===== src/rtl/programmer_pkg.sv =====
// Shared definitions for the chip programming-interface initiator:
// word length, programmer field map and controller states.
package programmer_pkg;

   localparam int unsigned NUM_BITS = 111;

   // Field map of the configuration word (LSB position / width)
   localparam int unsigned GTHDR_LSB      = 0;
   localparam int unsigned GTHDR_W        = 5;
   localparam int unsigned GTHSNR_LSB     = 5;
   localparam int unsigned GTHSNR_W       = 5;
   localparam int unsigned FCHSNR_LSB     = 10;
   localparam int unsigned FCHSNR_W       = 4;
   localparam int unsigned HSNR_EN_BIT    = 14;
   localparam int unsigned HDR_EN_BIT     = 15;
   localparam int unsigned BG_PROG_EN_BIT = 16;
   localparam int unsigned BG_PROG_LSB    = 17;
   localparam int unsigned BG_PROG_W      = 4;
   localparam int unsigned LDO_LSB        = 21;
   localparam int unsigned LDO_W          = 6;
   localparam int unsigned HPFEN_BIT      = 27;
   localparam int unsigned OGPH_LSB       = 28;
   localparam int unsigned OGPH_W         = 24;
   localparam int unsigned OGPN_LSB       = 52;
   localparam int unsigned OGPN_W         = 24;
   localparam int unsigned ATHHI_LSB      = 76;
   localparam int unsigned ATHHI_W        = 9;
   localparam int unsigned ATHLO_LSB      = 85;
   localparam int unsigned ATHLO_W        = 9;
   localparam int unsigned ATO_LSB        = 94;
   localparam int unsigned ATO_W          = 5;
   localparam int unsigned REF_OUT_BIT    = 99;
   localparam int unsigned DLL_LSB        = 100;
   localparam int unsigned DLL_W          = 4;
   localparam int unsigned DLLDAC_LSB     = 104;
   localparam int unsigned DLLDAC_W       = 5;
   localparam int unsigned CLKOUTSEL_BIT  = 109;
   localparam int unsigned OP_MODE_BIT    = 110;

   // Same map as a packed payload, MSB field first
   typedef struct packed {
      logic        op_mode;
      logic        clkoutsel;
      logic [4:0]  dlldac;
      logic [3:0]  dll;
      logic        ref_out;
      logic [4:0]  ato;
      logic [8:0]  athlo;
      logic [8:0]  athhi;
      logic [23:0] ogpn;
      logic [23:0] ogph;
      logic        hpfen;
      logic [5:0]  ldo;
      logic [3:0]  bg_prog;
      logic        bg_prog_en;
      logic        hdr_en;
      logic        hsnr_en;
      logic [3:0]  fchsnr;
      logic [4:0]  gthsnr;
      logic [4:0]  gthdr;
   } prog_word_t;

   typedef enum logic [2:0] {IDLE, SETUP, HIGH, LOW, HOLD, GAP, DRST} state_t;

endpackage


===== src/rtl/programmer_master_if.sv =====
// Request/status handshake plus the three-wire programming bus.
interface programmer_master_if #(
   parameter int unsigned NUM_BITS = programmer_pkg::NUM_BITS
);
   logic                start;
   logic [NUM_BITS-1:0] data_in;
   logic                dreset_req;
   logic                busy;
   logic                done;
   logic                SDI;
   logic                SCLK;
   logic                CS;

   modport master (input start, data_in, dreset_req,
                   output busy, done, SDI, SCLK, CS);
   modport slave  (output start, data_in, dreset_req,
                   input busy, done, SDI, SCLK, CS);
endinterface


===== src/rtl/programmer_tick_gen.sv =====
// Loadable half-period down-counter; tick_c marks the last cycle of a period.
module programmer_tick_gen #(
   parameter int unsigned DIV = 4
) (
   input  logic clk,
   input  logic rst,
   input  logic load,
   output logic tick_c
);
   localparam int unsigned CW = $clog2(DIV + 1);

   logic [CW-1:0] cnt;

   // Saturates at zero so an unreloaded counter never wraps
   always_ff @(posedge clk) begin
      if (rst)               cnt <= '0;
      else if (load)         cnt <= CW'(DIV);
      else if (cnt != '0)    cnt <= cnt - CW'(1);
   end

   assign tick_c = (cnt == CW'(1));
endmodule


===== src/rtl/programmer_master.sv =====
// SPI mode-0 initiator: shifts one configuration word LSB-first and commits it
// with a CS rising edge, or drives a CS-high/SCLK-high digital-reset pulse.
module programmer_master #(
   parameter int unsigned NUM_BITS    = programmer_pkg::NUM_BITS,
   parameter int unsigned CLK_DIV     = 4,
   parameter int unsigned DRST_CYCLES = 16
) (
   input logic                 CLK,
   input logic                 RST,
   programmer_master_if.master bus
);
   import programmer_pkg::*;

   localparam int unsigned BW = $clog2(NUM_BITS + 1);
   localparam int unsigned RW = $clog2(DRST_CYCLES + 1);

   state_t              state, state_n;
   logic [NUM_BITS-1:0] shreg, shreg_n;
   logic [BW-1:0]       bit_cnt, bit_cnt_n;
   logic [RW-1:0]       drst_cnt, drst_cnt_n;
   logic                tick_c, load_c;
   logic                cs_q, sclk_q, sdi_q, busy_q, done_q;
   logic                cs_n, sclk_n, sdi_n, busy_n, done_n;

   programmer_tick_gen #(.DIV(CLK_DIV)) u_tick (
      .clk    (CLK),
      .rst    (RST),
      .load   (load_c),
      .tick_c (tick_c)
   );

   always_ff @(posedge CLK) begin
      if (RST) begin
         state    <= IDLE;
         shreg    <= '0;
         bit_cnt  <= '0;
         drst_cnt <= '0;
         cs_q     <= 1'b1;
         sclk_q   <= 1'b0;
         sdi_q    <= 1'b0;
         busy_q   <= 1'b0;
         done_q   <= 1'b0;
      end else begin
         state    <= state_n;
         shreg    <= shreg_n;
         bit_cnt  <= bit_cnt_n;
         drst_cnt <= drst_cnt_n;
         cs_q     <= cs_n;
         sclk_q   <= sclk_n;
         sdi_q    <= sdi_n;
         busy_q   <= busy_n;
         done_q   <= done_n;
      end
   end

   always_comb begin
      state_n    = state;
      shreg_n    = shreg;
      bit_cnt_n  = bit_cnt;
      drst_cnt_n = drst_cnt;
      load_c     = 1'b0;
      done_n     = 1'b0;

      case (state)
         IDLE: begin
            // Digital reset has priority over a simultaneous frame request
            if (bus.dreset_req) begin
               state_n    = DRST;
               drst_cnt_n = RW'(DRST_CYCLES);
            end else if (bus.start) begin
               state_n   = SETUP;
               shreg_n   = bus.data_in;
               bit_cnt_n = '0;
            end
         end
         SETUP: if (tick_c) state_n = HIGH;
         HIGH: begin
            if (tick_c) begin
               bit_cnt_n = bit_cnt + BW'(1);
               if (bit_cnt_n == BW'(NUM_BITS)) begin
                  state_n = HOLD;
               end else begin
                  state_n = LOW;
                  shreg_n = shreg >> 1;
               end
            end
         end
         LOW:  if (tick_c) state_n = HIGH;
         HOLD: if (tick_c) state_n = GAP;
         GAP: begin
            if (tick_c) begin
               state_n = IDLE;
               done_n  = 1'b1;
            end
         end
         DRST: begin
            // SCLK-high phase counted here, then one divider period low
            if (drst_cnt != '0) begin
               drst_cnt_n = drst_cnt - RW'(1);
               load_c     = (drst_cnt_n == '0);
            end else if (tick_c) begin
               state_n = IDLE;
               done_n  = 1'b1;
            end
         end
         default: state_n = IDLE;
      endcase

      if (state_n != state) load_c = 1'b1;

      // Outputs follow the state being entered so they stay registered
      busy_n = (state_n != IDLE);
      cs_n   = !(state_n inside {SETUP, HIGH, LOW, HOLD});
      sclk_n = (state_n == HIGH) || ((state_n == DRST) && (drst_cnt_n != '0));
      sdi_n  = (state_n inside {SETUP, HIGH, LOW}) ? shreg_n[0] : 1'b0;
   end

   assign bus.CS   = cs_q;
   assign bus.SCLK = sclk_q;
   assign bus.SDI  = sdi_q;
   assign bus.busy = busy_q;
   assign bus.done = done_q;
endmodule


===== src/flat_wrapper.sv =====
// flat-port wrapper written by rule: the top's interface ports become plain ports
module programmer_master_flat import programmer_pkg::*;
#(
   parameter int unsigned NUM_BITS    = programmer_pkg::NUM_BITS,
   parameter int unsigned CLK_DIV     = 4,
   parameter int unsigned DRST_CYCLES = 16
)
  (CLK, RST, bus_start, bus_data_in, bus_dreset_req, bus_busy, bus_done, bus_SDI, bus_SCLK, bus_CS);
  programmer_master_if #(.NUM_BITS(NUM_BITS)) bus_i ();
  input logic CLK;
  input logic RST;
  input wire logic [$bits(bus_i.start)-1:0] bus_start;
  input wire logic [$bits(bus_i.data_in)-1:0] bus_data_in;
  input wire logic [$bits(bus_i.dreset_req)-1:0] bus_dreset_req;
  output wire logic [$bits(bus_i.busy)-1:0] bus_busy;
  output wire logic [$bits(bus_i.done)-1:0] bus_done;
  output wire logic [$bits(bus_i.SDI)-1:0] bus_SDI;
  output wire logic [$bits(bus_i.SCLK)-1:0] bus_SCLK;
  output wire logic [$bits(bus_i.CS)-1:0] bus_CS;
  assign bus_i.start = bus_start;
  assign bus_i.data_in = bus_data_in;
  assign bus_i.dreset_req = bus_dreset_req;
  assign bus_busy = bus_i.busy;
  assign bus_done = bus_i.done;
  assign bus_SDI = bus_i.SDI;
  assign bus_SCLK = bus_i.SCLK;
  assign bus_CS = bus_i.CS;
  programmer_master #(.NUM_BITS(NUM_BITS), .CLK_DIV(CLK_DIV), .DRST_CYCLES(DRST_CYCLES)) u_core (.CLK(CLK), .RST(RST), .bus(bus_i));
endmodule

===== config.mk =====
export PLATFORM = asap7
export DESIGN_NAME = programmer_master_flat
export DESIGN_NICKNAME = d
export VERILOG_FILES = /design/src/rtl/programmer_pkg.sv /design/src/rtl/programmer_master_if.sv /design/src/rtl/programmer_tick_gen.sv /design/src/rtl/programmer_master.sv /design/src/flat_wrapper.sv
export SDC_FILE = /design/constraint.sdc
export NUM_CORES = 1
export LEC_CHECK = 0
export BUFFER_PORTS_ARGS = -buffer_cell BUFx2_ASAP7_75t_R
export CORE_MARGIN = 1
export CORE_UTILIZATION = 45
export CORNER = TC
export CTS_CLUSTER_DIAMETER = 10
export CTS_CLUSTER_SIZE = 16
export DETAILED_ROUTE_END_ITERATION = 7
export GPL_TIMING_DRIVEN = 0
export PLACE_DENSITY = 0.66
export RECOVER_POWER = 100
export SYNTH_ARGS = -nofsm -noshare
export SYNTH_HDL_FRONTEND = slang
export SYNTH_HIERARCHICAL = 1
export SYNTH_MINIMUM_KEEP_SIZE = 0
export SYNTH_SLANG_ARGS = --single-unit

===== constraint.sdc =====
# times in ps, capacitances in fF
create_clock -name CLK -period 380 [get_ports CLK]
set_clock_uncertainty 5 [all_clocks]
set_input_delay 0 -clock CLK [delete_from_list [all_inputs] [get_ports CLK]]
set_output_delay 0 -clock CLK [all_outputs]
set_load 5 [all_outputs]

==> key figures, run 1 <==
Status
  • Status: completed

Logic synthesis
  • Sequential-to-total area share from yosys stat: 39.4%
  • Synth Area per Inst: 0.131 sq um
  • Syn nets: 874
  • Synth Instances: 759
  • Synthesized cell area: 99.1 sq um
  • Netlist cell types: 37
  • Yosys reg bits: 134
  • YS warnings: 34

Layout
  • Seq. cell area: 39.1 sq um
  • Area of the multi-input gates: 53.5 sq um
  • Fillers: 1,131
  • Final instance area: 139 sq um
  • Most frequent cells in the layout: 452 x BUFx2, 223 x OA21x2, 134 x DFFHQNx1
  • Most common cell after layout, fill and taps aside: BUFx2
  • Synthesis-to-layout area growth: 40.3%
  • Share of layout cells above drive strength 1: 63.6%
  • Diode count: 0
  • Final nets: 1,317

Floorplanning
  • Die outline height: 16.8 um
  • I/O pins: 120
  • Die area: 284 sq um
  • Core Box Area: 216 sq um
  • Die width: 16.8 um
  • Site Rows: 54
  • Initial Utilization: 45.9%

Clock network
  • Post_cts resized: 0
  • Num CTS Buffers: 17
  • Skew-Pair Late Insertion Delay: 83 ps
  • TritonCTS clock tree: done
  • Clock sinks: 134
  • CTS max path bufs: 2
  • Root buffer cell: BUFx4
  • Clock-pin slew on the worst setup and hold paths: 15 ps
  • H-tree levels: 4

Critical path
  • Crit path max fanout: 10
  • CP cell instances: AND3x1, BUFx6f, NAND2x1, OR5x2, NAND2x2, BUFx6f, BUFx3, OA21x2, OA21x2, NOR2x1
  • Setup Crit Path Kind: flop to flop
  • CP peak stage delay: 69 ps
  • Arr. time, crit path: 433 ps
  • Crit-path slowest cell: OR5x2
  • FF-to-FF path depth: 10
  • Worst EP required: 448 ps
  • Crit end category: flop
  • Startpoint Class: flop

Timing
  • Setup TNS: 0 ps
  • Period utilization: 96.0%
  • Worst Max-Slew Pin Slew: 96.3 ps
  • Max-slew violations: 0
  • Max Clk Rate: 2.74 GHz
  • Unrepaired setup endpoints after global routing: no
  • Final setup vio count: 0
  • Final Hold Fails: 0
  • Rel. slew slack: 69.9%
  • Final Critical Period: 365 ps

Drt
  • Vias per cell: 6.11
  • Antenna Nets Post-Route: 0
  • Routed len/inst: 1.59 um
  • Drt drc: 0
  • Post-Route WL: 2110 um
  • Vias: 8,088
  • Pre-antenna DRT Iters: 3
  • Iteration-0 DRC Markers: 165

Power and ir drop
  • Power per cell area: 9750 nW/um^2
  • Peak VDD IR: 3.98 mV
  • Pleak: 143 nW

Global route
  • First-pass GRT wire length: 3360 um
  • Largest net degree at the start of global routing: 17
  • Total track usage: 8.82%
  • Vias in the first global route: 7,771
  • GRT overflow: 0

Hold path
  • Hold depth: 7
  • Worst min-delay path class: primary input to flop

Placed design
  • Cell Area, Placed: 111 sq um
  • DP HPWL: 1360 um
  • Input/output buffers: 119
  • Routability cong.: 0.533

Job
  • Max cap viols: 0
==> final timing paths <==
| kind | from | to | slack (ps) |
|---|---|---|---|
| setup / recovery | u_core/u_tick/cnt[1] | u_core/shreg[105] | 15 |
| hold / removal | bus_start | u_core/shreg[0] | 2 |
| setup reg to reg | u_core/u_tick/cnt[1] | u_core/shreg[105] | 15 |
| hold reg to reg | u_core/shreg[43] | u_core/shreg[43] | 64 |
==> per-layer routing <==
layer | vias to the layer above | part of all wire [%] | wire length [um] | track usage [%]
M4 | 79 | 5.8 | 123 | 2.53
M2 | 4277 | 40 | 841 | 19.2
M1 | 3421 | - | - | -
M6 | 0 | 0 | 0 | 0
M5 | 0 | 4.0 | 84 | 3.01
M3 | 311 | 50 | 1060 | 18.1
M7 | - | 0 | 0 | 0
==> per-stage QoR <==
stage               worst slack (ps)  std cells  power [mW]  utilization, %  hold slack [ps]
floorplan                       30.8        759       0.756               -            -10.3
global placement                12.4        986       0.806            51.4             16.2
detailed placement              9.17        986       0.810            51.4             16.8
CTS                             8.07       1222        1.34            61.2            -33.6
global route                    3.94       1323        1.39            64.5           -0.323
finish                          15.4       1323        1.36            64.5             1.55
==> cell type report <==
class / instances / area share, %
plain buffers: 55 / 3.71
clock buffers: 23 / 3.88
clock inverters: 9 / 0.619
inverters: 22 / 0.702
multi-input cells: 548 / 38.5
flip-flops and latches: 134 / 28.1
well taps: 108 / 2.26
repair buffers: 424 / 22.3
==> flip-flops by register name (all words and copies together) (netlist names) <==
signal and flops:
u_core/drst_cnt 5, u_core/u_tick/cnt 3, u_core/bus.busy 1, u_core/bus.SCLK 1, u_core/shreg 111, u_core/bus.CS 1
u_core/bus.done 1, u_core/bus.SDI 1, u_core/state 3, u_core/bit_cnt 7
==> where the power goes <==
part           internal, mW  total, mW  switching, mW
clock                 0.315      0.500          0.185
sequential            0.477      0.497         0.0201
combinational         0.192      0.359          0.167
==> critical path, delay by kind of cell (launching register included) <==
family                 cells  cell delay, ps
AND/OR/NAND/NOR            5             146
flip-flops                 1              69
AO/OA/AOI/OAI              2              47
buffers and inverters      3              82
==> timing repair <==
action / in CTS / in global routing
hold buffers: 204 / 98
endpoints found under the setup margin: 0 / 11
hold endpoints to repair: 125 / 45
setup buffers: 0 / 3
==> cells in the mapped netlist <==
cell      count  area [sq um]
OA21x2      223          22.8
DFFHQNx1    134          39.1
NAND2x1     120          10.5
NOR2x1      113          9.89
BUFx2        25          1.82
INVx1        21         0.919
BUFx3        14          1.22
AND3x1       12          1.05
BUFx6f       12          1.75
NOR2x2       10          1.46
OR3x1         9         0.787
AND2x2        7         0.612
AO21x1        7         0.612
OR2x2         6         0.525
OA211x2       5         0.583
AOI21x1       4         0.467
OAI22x1       4         0.583
AND4x1        3         0.306
AND5x1        3         0.350
AO32x1        3         0.350
XOR2x2        3         0.481
AO221x1       2         0.292
AOI211x1      2         0.350
BUFx12f       2         0.525
BUFx4f        2         0.233
XNOR2x2       2         0.321
AND3x2        1         0.102
AND4x2        1         0.117
AO22x1        1         0.131
AOI22x1       1         0.146
INVx2         1        0.0583
MAJx2         1         0.131
NAND2x2       1         0.146
OAI21x1       1         0.117
OR4x1         1         0.102
OR5x1         1         0.117
OR5x2         1         0.131
==> cells by family (layout without fill, tap and decap cells) <==
family / count (synthesis) / after routing / synth area share, %
flip-flops: 134 / 134 / 39.4
buffers and inverters: 77 / 533 / 6.59
XOR/XNOR: 5 / 5 / 0.809
AO/OA/AOI/OAI: 253 / 253 / 26.6
AND/OR/NAND/NOR: 289 / 289 / 26.4
adder cells (fa/ha/maj): 1 / 1 / 0.132
No activity file was read; power rests on OpenSTA's default activity.
==> inputs of run 2 (changes only) <==
==> constraint.sdc (replaced) <==
# times in ps, capacitances in fF
create_clock -name CLK -period 380 [get_ports CLK]
set_clock_uncertainty 5 [all_clocks]
set_input_delay 57 -clock CLK [delete_from_list [all_inputs] [get_ports CLK]]
set_output_delay 57 -clock CLK [all_outputs]
set_load 5 [all_outputs]
==> run 2 against run 1 <==
Total power fell by 4.3%. Critical endpoint is now u_core/shreg[27]. Final area shrank 16%. Largest cell class unchanged. Die area unchanged. Worst setup slack lost 0.63 ps.
==> key figures, run 2 (synthesis results as in run 1) <==
Global route
  • Total track usage: 8.12% (was 8.82%)
  • Largest net degree at the start of global routing: 17 (unchanged)
  • First-pass GRT wire length: 3060 um (was 3360 um)
  • GRT overflow: 0 (unchanged)
  • Vias in the first global route: 6,838 (was 7,771)

Drt
  • M3 Routed Length: 860 um (was 1060 um)
  • Post-Route WL: 1860 um (was 2110 um)
  • Antenna Nets Post-Route: 0 (unchanged)
  • WL M4: 123 um (unchanged)
  • Iteration-0 DRC Markers: 113 (was 165)
  • M2 Wirelength: 781 um (was 841 um)
  • Vias per cell: 6.64 (was 6.11)
  • Vias: 6,789 (was 8,088)
  • Pre-antenna DRT Iters: 4 (was 3)
  • Top Layer Used: M5 (unchanged)
  • Drt drc: 0 (unchanged)
  • Routed len/inst: 1.82 um (was 1.59 um)

Clock network
  • CTS max path bufs: 2 (unchanged)
  • Num CTS Buffers: 17 (unchanged)
  • Clock-pin slew on the worst setup and hold paths: 15 ps (about the same)
  • TritonCTS clock tree: done (unchanged)
  • Skew-Pair Late Insertion Delay: 83 ps (about the same)
  • H-tree levels: 4 (unchanged)
  • Root buffer cell: BUFx4 (unchanged)
  • Clock sinks: 134 (unchanged)
  • Post_cts resized: 0 (unchanged)

Layout
  • Post-Layout Cell Count: 1,023 (was 1,323)
  • Share of layout cells above drive strength 1: 51.7% (was 63.6%)
  • Max FFs per register: 111 (unchanged)
  • Final nets: 1,017 (was 1,317)
  • Final Util: 54.3% (was 64.5%)
  • Synthesis-to-layout area growth: 18.3% (was 40.3%)
  • Largest reg by FF count: u_core/shreg (unchanged)
  • Diode count: 0 (unchanged)
  • Most common cell after layout, fill and taps aside: OA21x2 (was BUFx2)
  • Most frequent cells in the layout: 223 x OA21x2, 154 x BUFx2, 134 x DFFHQNx1 (was 452 x BUFx2, 223 x OA21x2, 134 x DFFHQNx1)
  • Final instance area: 117 sq um (was 139 sq um)
  • Biggest regs: u_core/shreg: 111 flops, u_core/bit_cnt: 7 flops, u_core/drst_cnt: 5 flops (unchanged)

Floorplanning
  • Initial Utilization: 45.9% (unchanged)
  • Die outline height: 16.8 um (unchanged)
  • Site Rows: 54 (unchanged)
  • Die area: 284 sq um (unchanged)
  • I/O pins: 120 (unchanged)
  • Core Box Area: 216 sq um (unchanged)
  • Die width: 16.8 um (unchanged)

Power and ir drop
  • Sw Pwr: 0.356 mW (was 0.372 mW)
  • Sw Share: 27.5% (was 27.4%)
  • Total power: 1.30 mW (was 1.36 mW)
  • Pleak: 119 nW (was 143 nW)
  • Pint: 0.941 mW (was 0.984 mW)
  • Clock power share: 38.5% (was 36.9%)
  • Peak VDD IR: 3.91 mV (was 3.98 mV)
  • Register share of total power: 38.3% (was 36.6%)
  • Power per cell area: 11,100 nW/um^2 (was 9750 nW/um^2)
  • Gate power share: 23.2% (was 26.5%)

Timing
  • Final setup vio count: 0 (unchanged)
  • Setup TNS: 0 ps (unchanged)
  • Worst Max-Slew Pin Slew: 95.7 ps (was 96.3 ps)
  • Unrepaired setup endpoints after global routing: no (unchanged)
  • Rel. slew slack: 70.1% (was 69.9%)
  • Max-slew violations: 0 (unchanged)
  • Final Critical Period: 365 ps (about the same)
  • Max Clk Rate: 2.74 GHz (about the same)
  • Period utilization: 96.1% (was 96.0%)
  • Hold Slack: 4.20 ps (was 1.55 ps)
  • Final Hold Fails: 0 (unchanged)
  • Fin worst setup slack: 14.7 ps (was 15.4 ps)

Status
  • Status: completed (unchanged)

Placed design
  • Pre-CTS WS: 9.17 ps (unchanged)
  • Placed Instances: 986 (unchanged)
  • Cell Area, Placed: 111 sq um (unchanged)
  • Routability cong.: 0.533 (unchanged)
  • DP HPWL: 1360 um (unchanged)
  • Input/output buffers: 119 (unchanged)

Hold path
  • Worst min-delay path class: primary input to flop (unchanged)

Critical path
  • Crit path max fanout: 10 (unchanged)
  • Startpoint Class: flop (unchanged)
  • Arr. time, crit path: 427 ps (was 433 ps)
  • Crit end category: flop (unchanged)
  • Setup Crit Path Kind: flop to flop (unchanged)
  • Worst EP required: 442 ps (was 448 ps)

Job
  • Max cap viols: 0 (unchanged)
==> run 2: path summary, 6_finish.rpt <==
| path | startpoint | end | slack [ps] | cells after the start |
|---|---|---|---|---|
| max reg2reg | u_core/u_tick/cnt[1] | u_core/shreg[27] | 15 | 10 |
| min reg2reg | u_core/shreg[43] | u_core/shreg[43] | 64 | 2 |
| max | u_core/u_tick/cnt[1] | u_core/shreg[27] | 15 | 10 |
| min | RST | u_core/u_tick/cnt[2] | 4 | 3 |
==> run 2: area by class of cell <==
cell class | count | area (sq um)
sequential | 134 | 39.1
inverter | 22 | 0.977
fill | 1163 | 98.5
clock buffer | 23 | 5.39
clock inverter | 9 | 0.860
multi-input combinational | 548 | 53.5
tap | 108 | 3.15
timing repair buffer | 124 | 9.08
buffer | 55 | 5.16
==> run 2: repair_timing <==
action,CTS,global route
setup buffers,0,3
hold endpoints to repair,3,0
hold buffers,2,0
endpoints found under the setup margin,0,10
==> run 2: power groups by stage <==
| stage | clock network, mW | logic (mW) | registers (mW) |
|---|---|---|---|
| finish | 0.500 | 0.301 | 0.497 |
| global route | 0.519 | 0.315 | 0.498 |
| CTS | 0.505 | 0.301 | 0.497 |
| detailed placement | 0 | 0.299 | 0.511 |
| global placement | 0 | 0.296 | 0.510 |
| floorplan | 0 | 0.249 | 0.508 |
==> run 2: metal layers <==
metal | vias up | global-route usage, %
M1 | 2821 | -
M2 | 3600 | 18.4
M3 | 285 | 15.6
M4 | 83 | 2.58
M5 | 0 | 3.13
M6 | 0 | 0
M7 | - | 0
==> run 2: critical path: stages, from the launching register on <==
cell	delay, ps
DFFHQNx1	69
AND3x1	33
BUFx6f	23
NAND2x1	9
OR5x2	69
AO21x1	31
BUFx6f	25
BUFx12f	22
BUFx12f	19
OA21x2	27
NOR2x2	9
==> inputs of run 3 (changes only) <==
--- a/config.mk
+++ b/config.mk
@@ -7,13 +7,13 @@
 export LEC_CHECK = 0
 export BUFFER_PORTS_ARGS = -buffer_cell BUFx2_ASAP7_75t_R
 export CORE_MARGIN = 1
-export CORE_UTILIZATION = 45
+export CORE_UTILIZATION = 47
 export CORNER = TC
 export CTS_CLUSTER_DIAMETER = 10
 export CTS_CLUSTER_SIZE = 16
 export DETAILED_ROUTE_END_ITERATION = 7
 export GPL_TIMING_DRIVEN = 0
-export PLACE_DENSITY = 0.66
+export PLACE_DENSITY = 0.68
 export RECOVER_POWER = 100
 export SYNTH_ARGS = -nofsm -noshare
 export SYNTH_HDL_FRONTEND = slang
==> run 3 against run 2 <==
Cell count fell by 0.29%. Fmax barely moved. Worst setup slack improved by 0.27 ps. Highest routed layer unchanged. Register-to-register slack barely moved. Via count fell by 1.3%. Critical path type unchanged. Clock power rose by 4.2%. Count of clock-buffer cells in the layout rose by 5. Utilization rose by 2.4 points. Critical path depth did not move.
==> key figures, run 3 (synthesis results as in run 1) <==
Critical path
  • Arr. time, crit path: 433 ps (was 427 ps)
  • FF-to-FF path depth: 10 (unchanged)
  • Startpoint Class: flop (unchanged)
  • R2r endpoint: u_core/shreg[21] (was u_core/shreg[27])
  • Worst R2R Setup Slack: 15 ps (about the same)
  • Crit end category: flop (unchanged)
  • CP peak stage delay: 68 ps (was 69 ps)
  • Worst r2r src: u_core/u_tick/cnt[1] (unchanged)
  • Worst EP required: 448 ps (was 442 ps)
  • Cell mode on critical path: BUFx6f
  • Crit-path slowest cell: DFFHQNx1 (was OR5x2)
  • CP cell instances: AND3x1, BUFx6f, NAND2x1, OR5x2, NAND2x1, BUFx6f, BUFx6f, OA21x2, OA21x2, NOR2x2 (was AND3x1, BUFx6f, NAND2x1, OR5x2, AO21x1, BUFx6f, BUFx12f, BUFx12f, OA21x2, NOR2x2)
  • Setup Crit Path Kind: flop to flop (unchanged)
  • Crit path max fanout: 10 (unchanged)

Clock network
  • Clock sinks: 134 (unchanged)
  • Post_cts resized: 0 (unchanged)
  • TritonCTS clock tree: done (unchanged)
  • Skew-Pair Late Insertion Delay: 83 ps (about the same)
  • Root buffer cell: BUFx4 (unchanged)
  • H-tree levels: 4 (unchanged)
  • Clock-pin slew on the worst setup and hold paths: 15 ps (about the same)
  • CTS max path bufs: 2 (unchanged)
  • Num CTS Buffers: 17 (unchanged)

Placed design
  • Placed Instances: 984 (was 986)
  • Routability cong.: 0.536 (was 0.533)
  • DP HPWL: 1350 um (was 1360 um)
  • Cell Area, Placed: 111 sq um (about the same)
  • Input/output buffers: 119 (unchanged)

Hold path
  • Worst min-delay path class: primary input to flop (unchanged)
  • Hold endpoint: u_core/shreg[110] (was u_core/u_tick/cnt[2])
  • Hold_sp: bus_data_in[110] (was RST)
  • Hold depth: 3 (unchanged)

Job
  • Max cap viols: 0 (unchanged)

Power and ir drop
  • Peak VDD IR: 3.82 mV (was 3.91 mV)
  • Sw Share: 26.3% (was 27.5%)
  • Total power: 1.32 mW (was 1.30 mW)
  • Power per cell area: 11,200 nW/um^2 (was 11,100 nW/um^2)
  • Sw Pwr: 0.346 mW (was 0.356 mW)
  • Register share of total power: 37.7% (was 38.3%)
  • Gate power share: 22.8% (was 23.2%)
  • Pleak: 120 nW (was 119 nW)
  • Clock power share: 39.5% (was 38.5%)
  • Pint: 0.971 mW (was 0.941 mW)

Drt
  • Routed len/inst: 1.82 um (about the same)
  • Antenna Nets Post-Route: 0 (unchanged)
  • Drt drc: 0 (unchanged)
  • Vias per cell: 6.57 (was 6.64)
  • Pre-antenna DRT Iters: 2 (was 4)
  • Vias: 6,701 (was 6,789)
  • Iteration-0 DRC Markers: 126 (was 113)
  • Post-Route WL: 1860 um (about the same)

Timing
  • Final Critical Period: 365 ps (about the same)
  • Setup TNS: 0 ps (unchanged)
  • Worst Max-Slew Pin Slew: 96.1 ps (was 95.7 ps)
  • Hold Slack: 8.91 ps (was 4.20 ps)
  • Rel. slew slack: 70.0% (was 70.1%)
  • Final Hold Fails: 0 (unchanged)
  • Unrepaired setup endpoints after global routing: no (unchanged)
  • Max-slew violations: 0 (unchanged)
  • Max Clk Rate: 2.74 GHz (about the same)
  • Period utilization: 96.1% (about the same)
  • Final setup vio count: 0 (unchanged)

Layout
  • Final nets: 1,016 (was 1,017)
  • Most frequent cells in the layout: 223 x OA21x2, 154 x BUFx2, 134 x DFFHQNx1 (unchanged)
  • Max FFs per register: 111 (unchanged)
  • Share of layout cells above drive strength 1: 51.5% (was 51.7%)
  • Diode count: 0 (unchanged)
  • Fillers: 1,120 (was 1,163)
  • Post-Layout Cell Count: 1,020 (was 1,023)
  • Final instance area: 118 sq um (was 117 sq um)
  • Most common cell after layout, fill and taps aside: OA21x2 (unchanged)
  • Largest reg by FF count: u_core/shreg (unchanged)
  • Biggest regs: u_core/shreg: 111 flops, u_core/bit_cnt: 7 flops, u_core/drst_cnt: 5 flops (unchanged)
  • Synthesis-to-layout area growth: 18.6% (was 18.3%)

Floorplanning
  • Site Rows: 53 (was 54)
  • Die outline height: 16.5 um (was 16.8 um)
  • Initial Utilization: 47.9% (was 45.9%)
  • Die area: 273 sq um (was 284 sq um)
  • I/O pins: 120 (unchanged)
  • Core Box Area: 207 sq um (was 216 sq um)
  • Die width: 16.5 um (was 16.8 um)

Global route
  • Largest net degree at the start of global routing: 17 (unchanged)
  • Vias in the first global route: 6,869 (was 6,838)
  • First-pass GRT wire length: 3030 um (was 3060 um)
  • Total track usage: 8.54% (was 8.12%)
  • GRT overflow: 0 (unchanged)

Status
  • Status: completed (unchanged)
## run 3: cell types whose count changed in the layout (fill, tap and decap cells not counted)
cell     previous run  this run
INVx6               2         1
BUFx4f              0         4
NAND2x2             1         0
BUFx3              16        10
INVx3               3         2
INVx5               4         1
BUFx10             17        19
NAND2x1           120       121
BUFx6f              8        12
## run 3: cell type report
cell class                 count  area (sq um)  area share, %
multi-input combinational    548          53.5           45.5
buffer                        55          5.39           4.59
timing repair buffer         123          8.98           7.64
clock buffer                  28          6.20           5.27
inverter                      22         0.977          0.831
clock inverter                 4         0.365          0.310
sequential                   134          39.1           33.2
tap                          106          3.09           2.63
## run 3: power by group through the flow
stage          logic, mW  clock network [mW]  registers [mW]
2_1_floorplan      0.249                   0           0.508
3_3_place_gp       0.296                   0           0.510
4_1_cts            0.301               0.527           0.498
3_5_place_dp       0.299                   0           0.511
6_report           0.300               0.521           0.497
5_1_grt            0.314               0.539           0.498
## run 3: what timing repair did
action | in CTS | in global routing
hold buffers | 2 | 1
endpoints found under the setup margin | 0 | 10
setup buffers | 0 | 1
endpoints found under the hold margin | 3 | 1
## run 3: through the flow
| step | worst slack [ps] | util, % |
|---|---|---|
| 6_report | 15.0 | 56.8 |
| 3_5_place_dp | 9.37 | 53.5 |
| 4_1_cts | 11.1 | 56.8 |
| 2_1_floorplan | 30.8 | - |
| 5_1_grt | 3.61 | 56.8 |
| 3_3_place_gp | 12.1 | 53.5 |
## run 3: worst max-delay path by stage
stage / start / endpoint / slack, ps / cells after the start
4_1_cts: u_core/u_tick/cnt[0] / u_core/shreg[26] / 11 / 11
3_5_place_dp: u_core/u_tick/cnt[0] / u_core/shreg[21] / 9 / 11
5_1_grt: u_core/u_tick/cnt[1] / u_core/shreg[21] / 4 / 10
2_1_floorplan: u_core/u_tick/cnt[0] / u_core/shreg[20] / 31 / 11
3_3_place_gp: u_core/u_tick/cnt[0] / u_core/shreg[20] / 12 / 11
6_report: u_core/u_tick/cnt[1] / u_core/shreg[21] / 15 / 10
## run 3: per-layer routing
| layer | global-route usage, % | share of wire [%] | routed length (um) |
|---|---|---|---|
| M2 | 18.5 | 40 | 744 |
| M3 | 17.0 | 48 | 892 |
| M4 | 2.77 | 6.5 | 121 |
| M5 | 3.51 | 5.2 | 97 |
| M6 | 0 | 0 | 0 |
| M7 | 0 | 0 | 0 |
## run 3: worst max-delay path, delay by kind of cell, from the launching register on
family / cells / cell delay [ps]
flip-flops: 1 / 68
buffers and inverters: 3 / 80
AO/OA/AOI/OAI: 2 / 47
AND/OR/NAND/NOR: 5 / 149
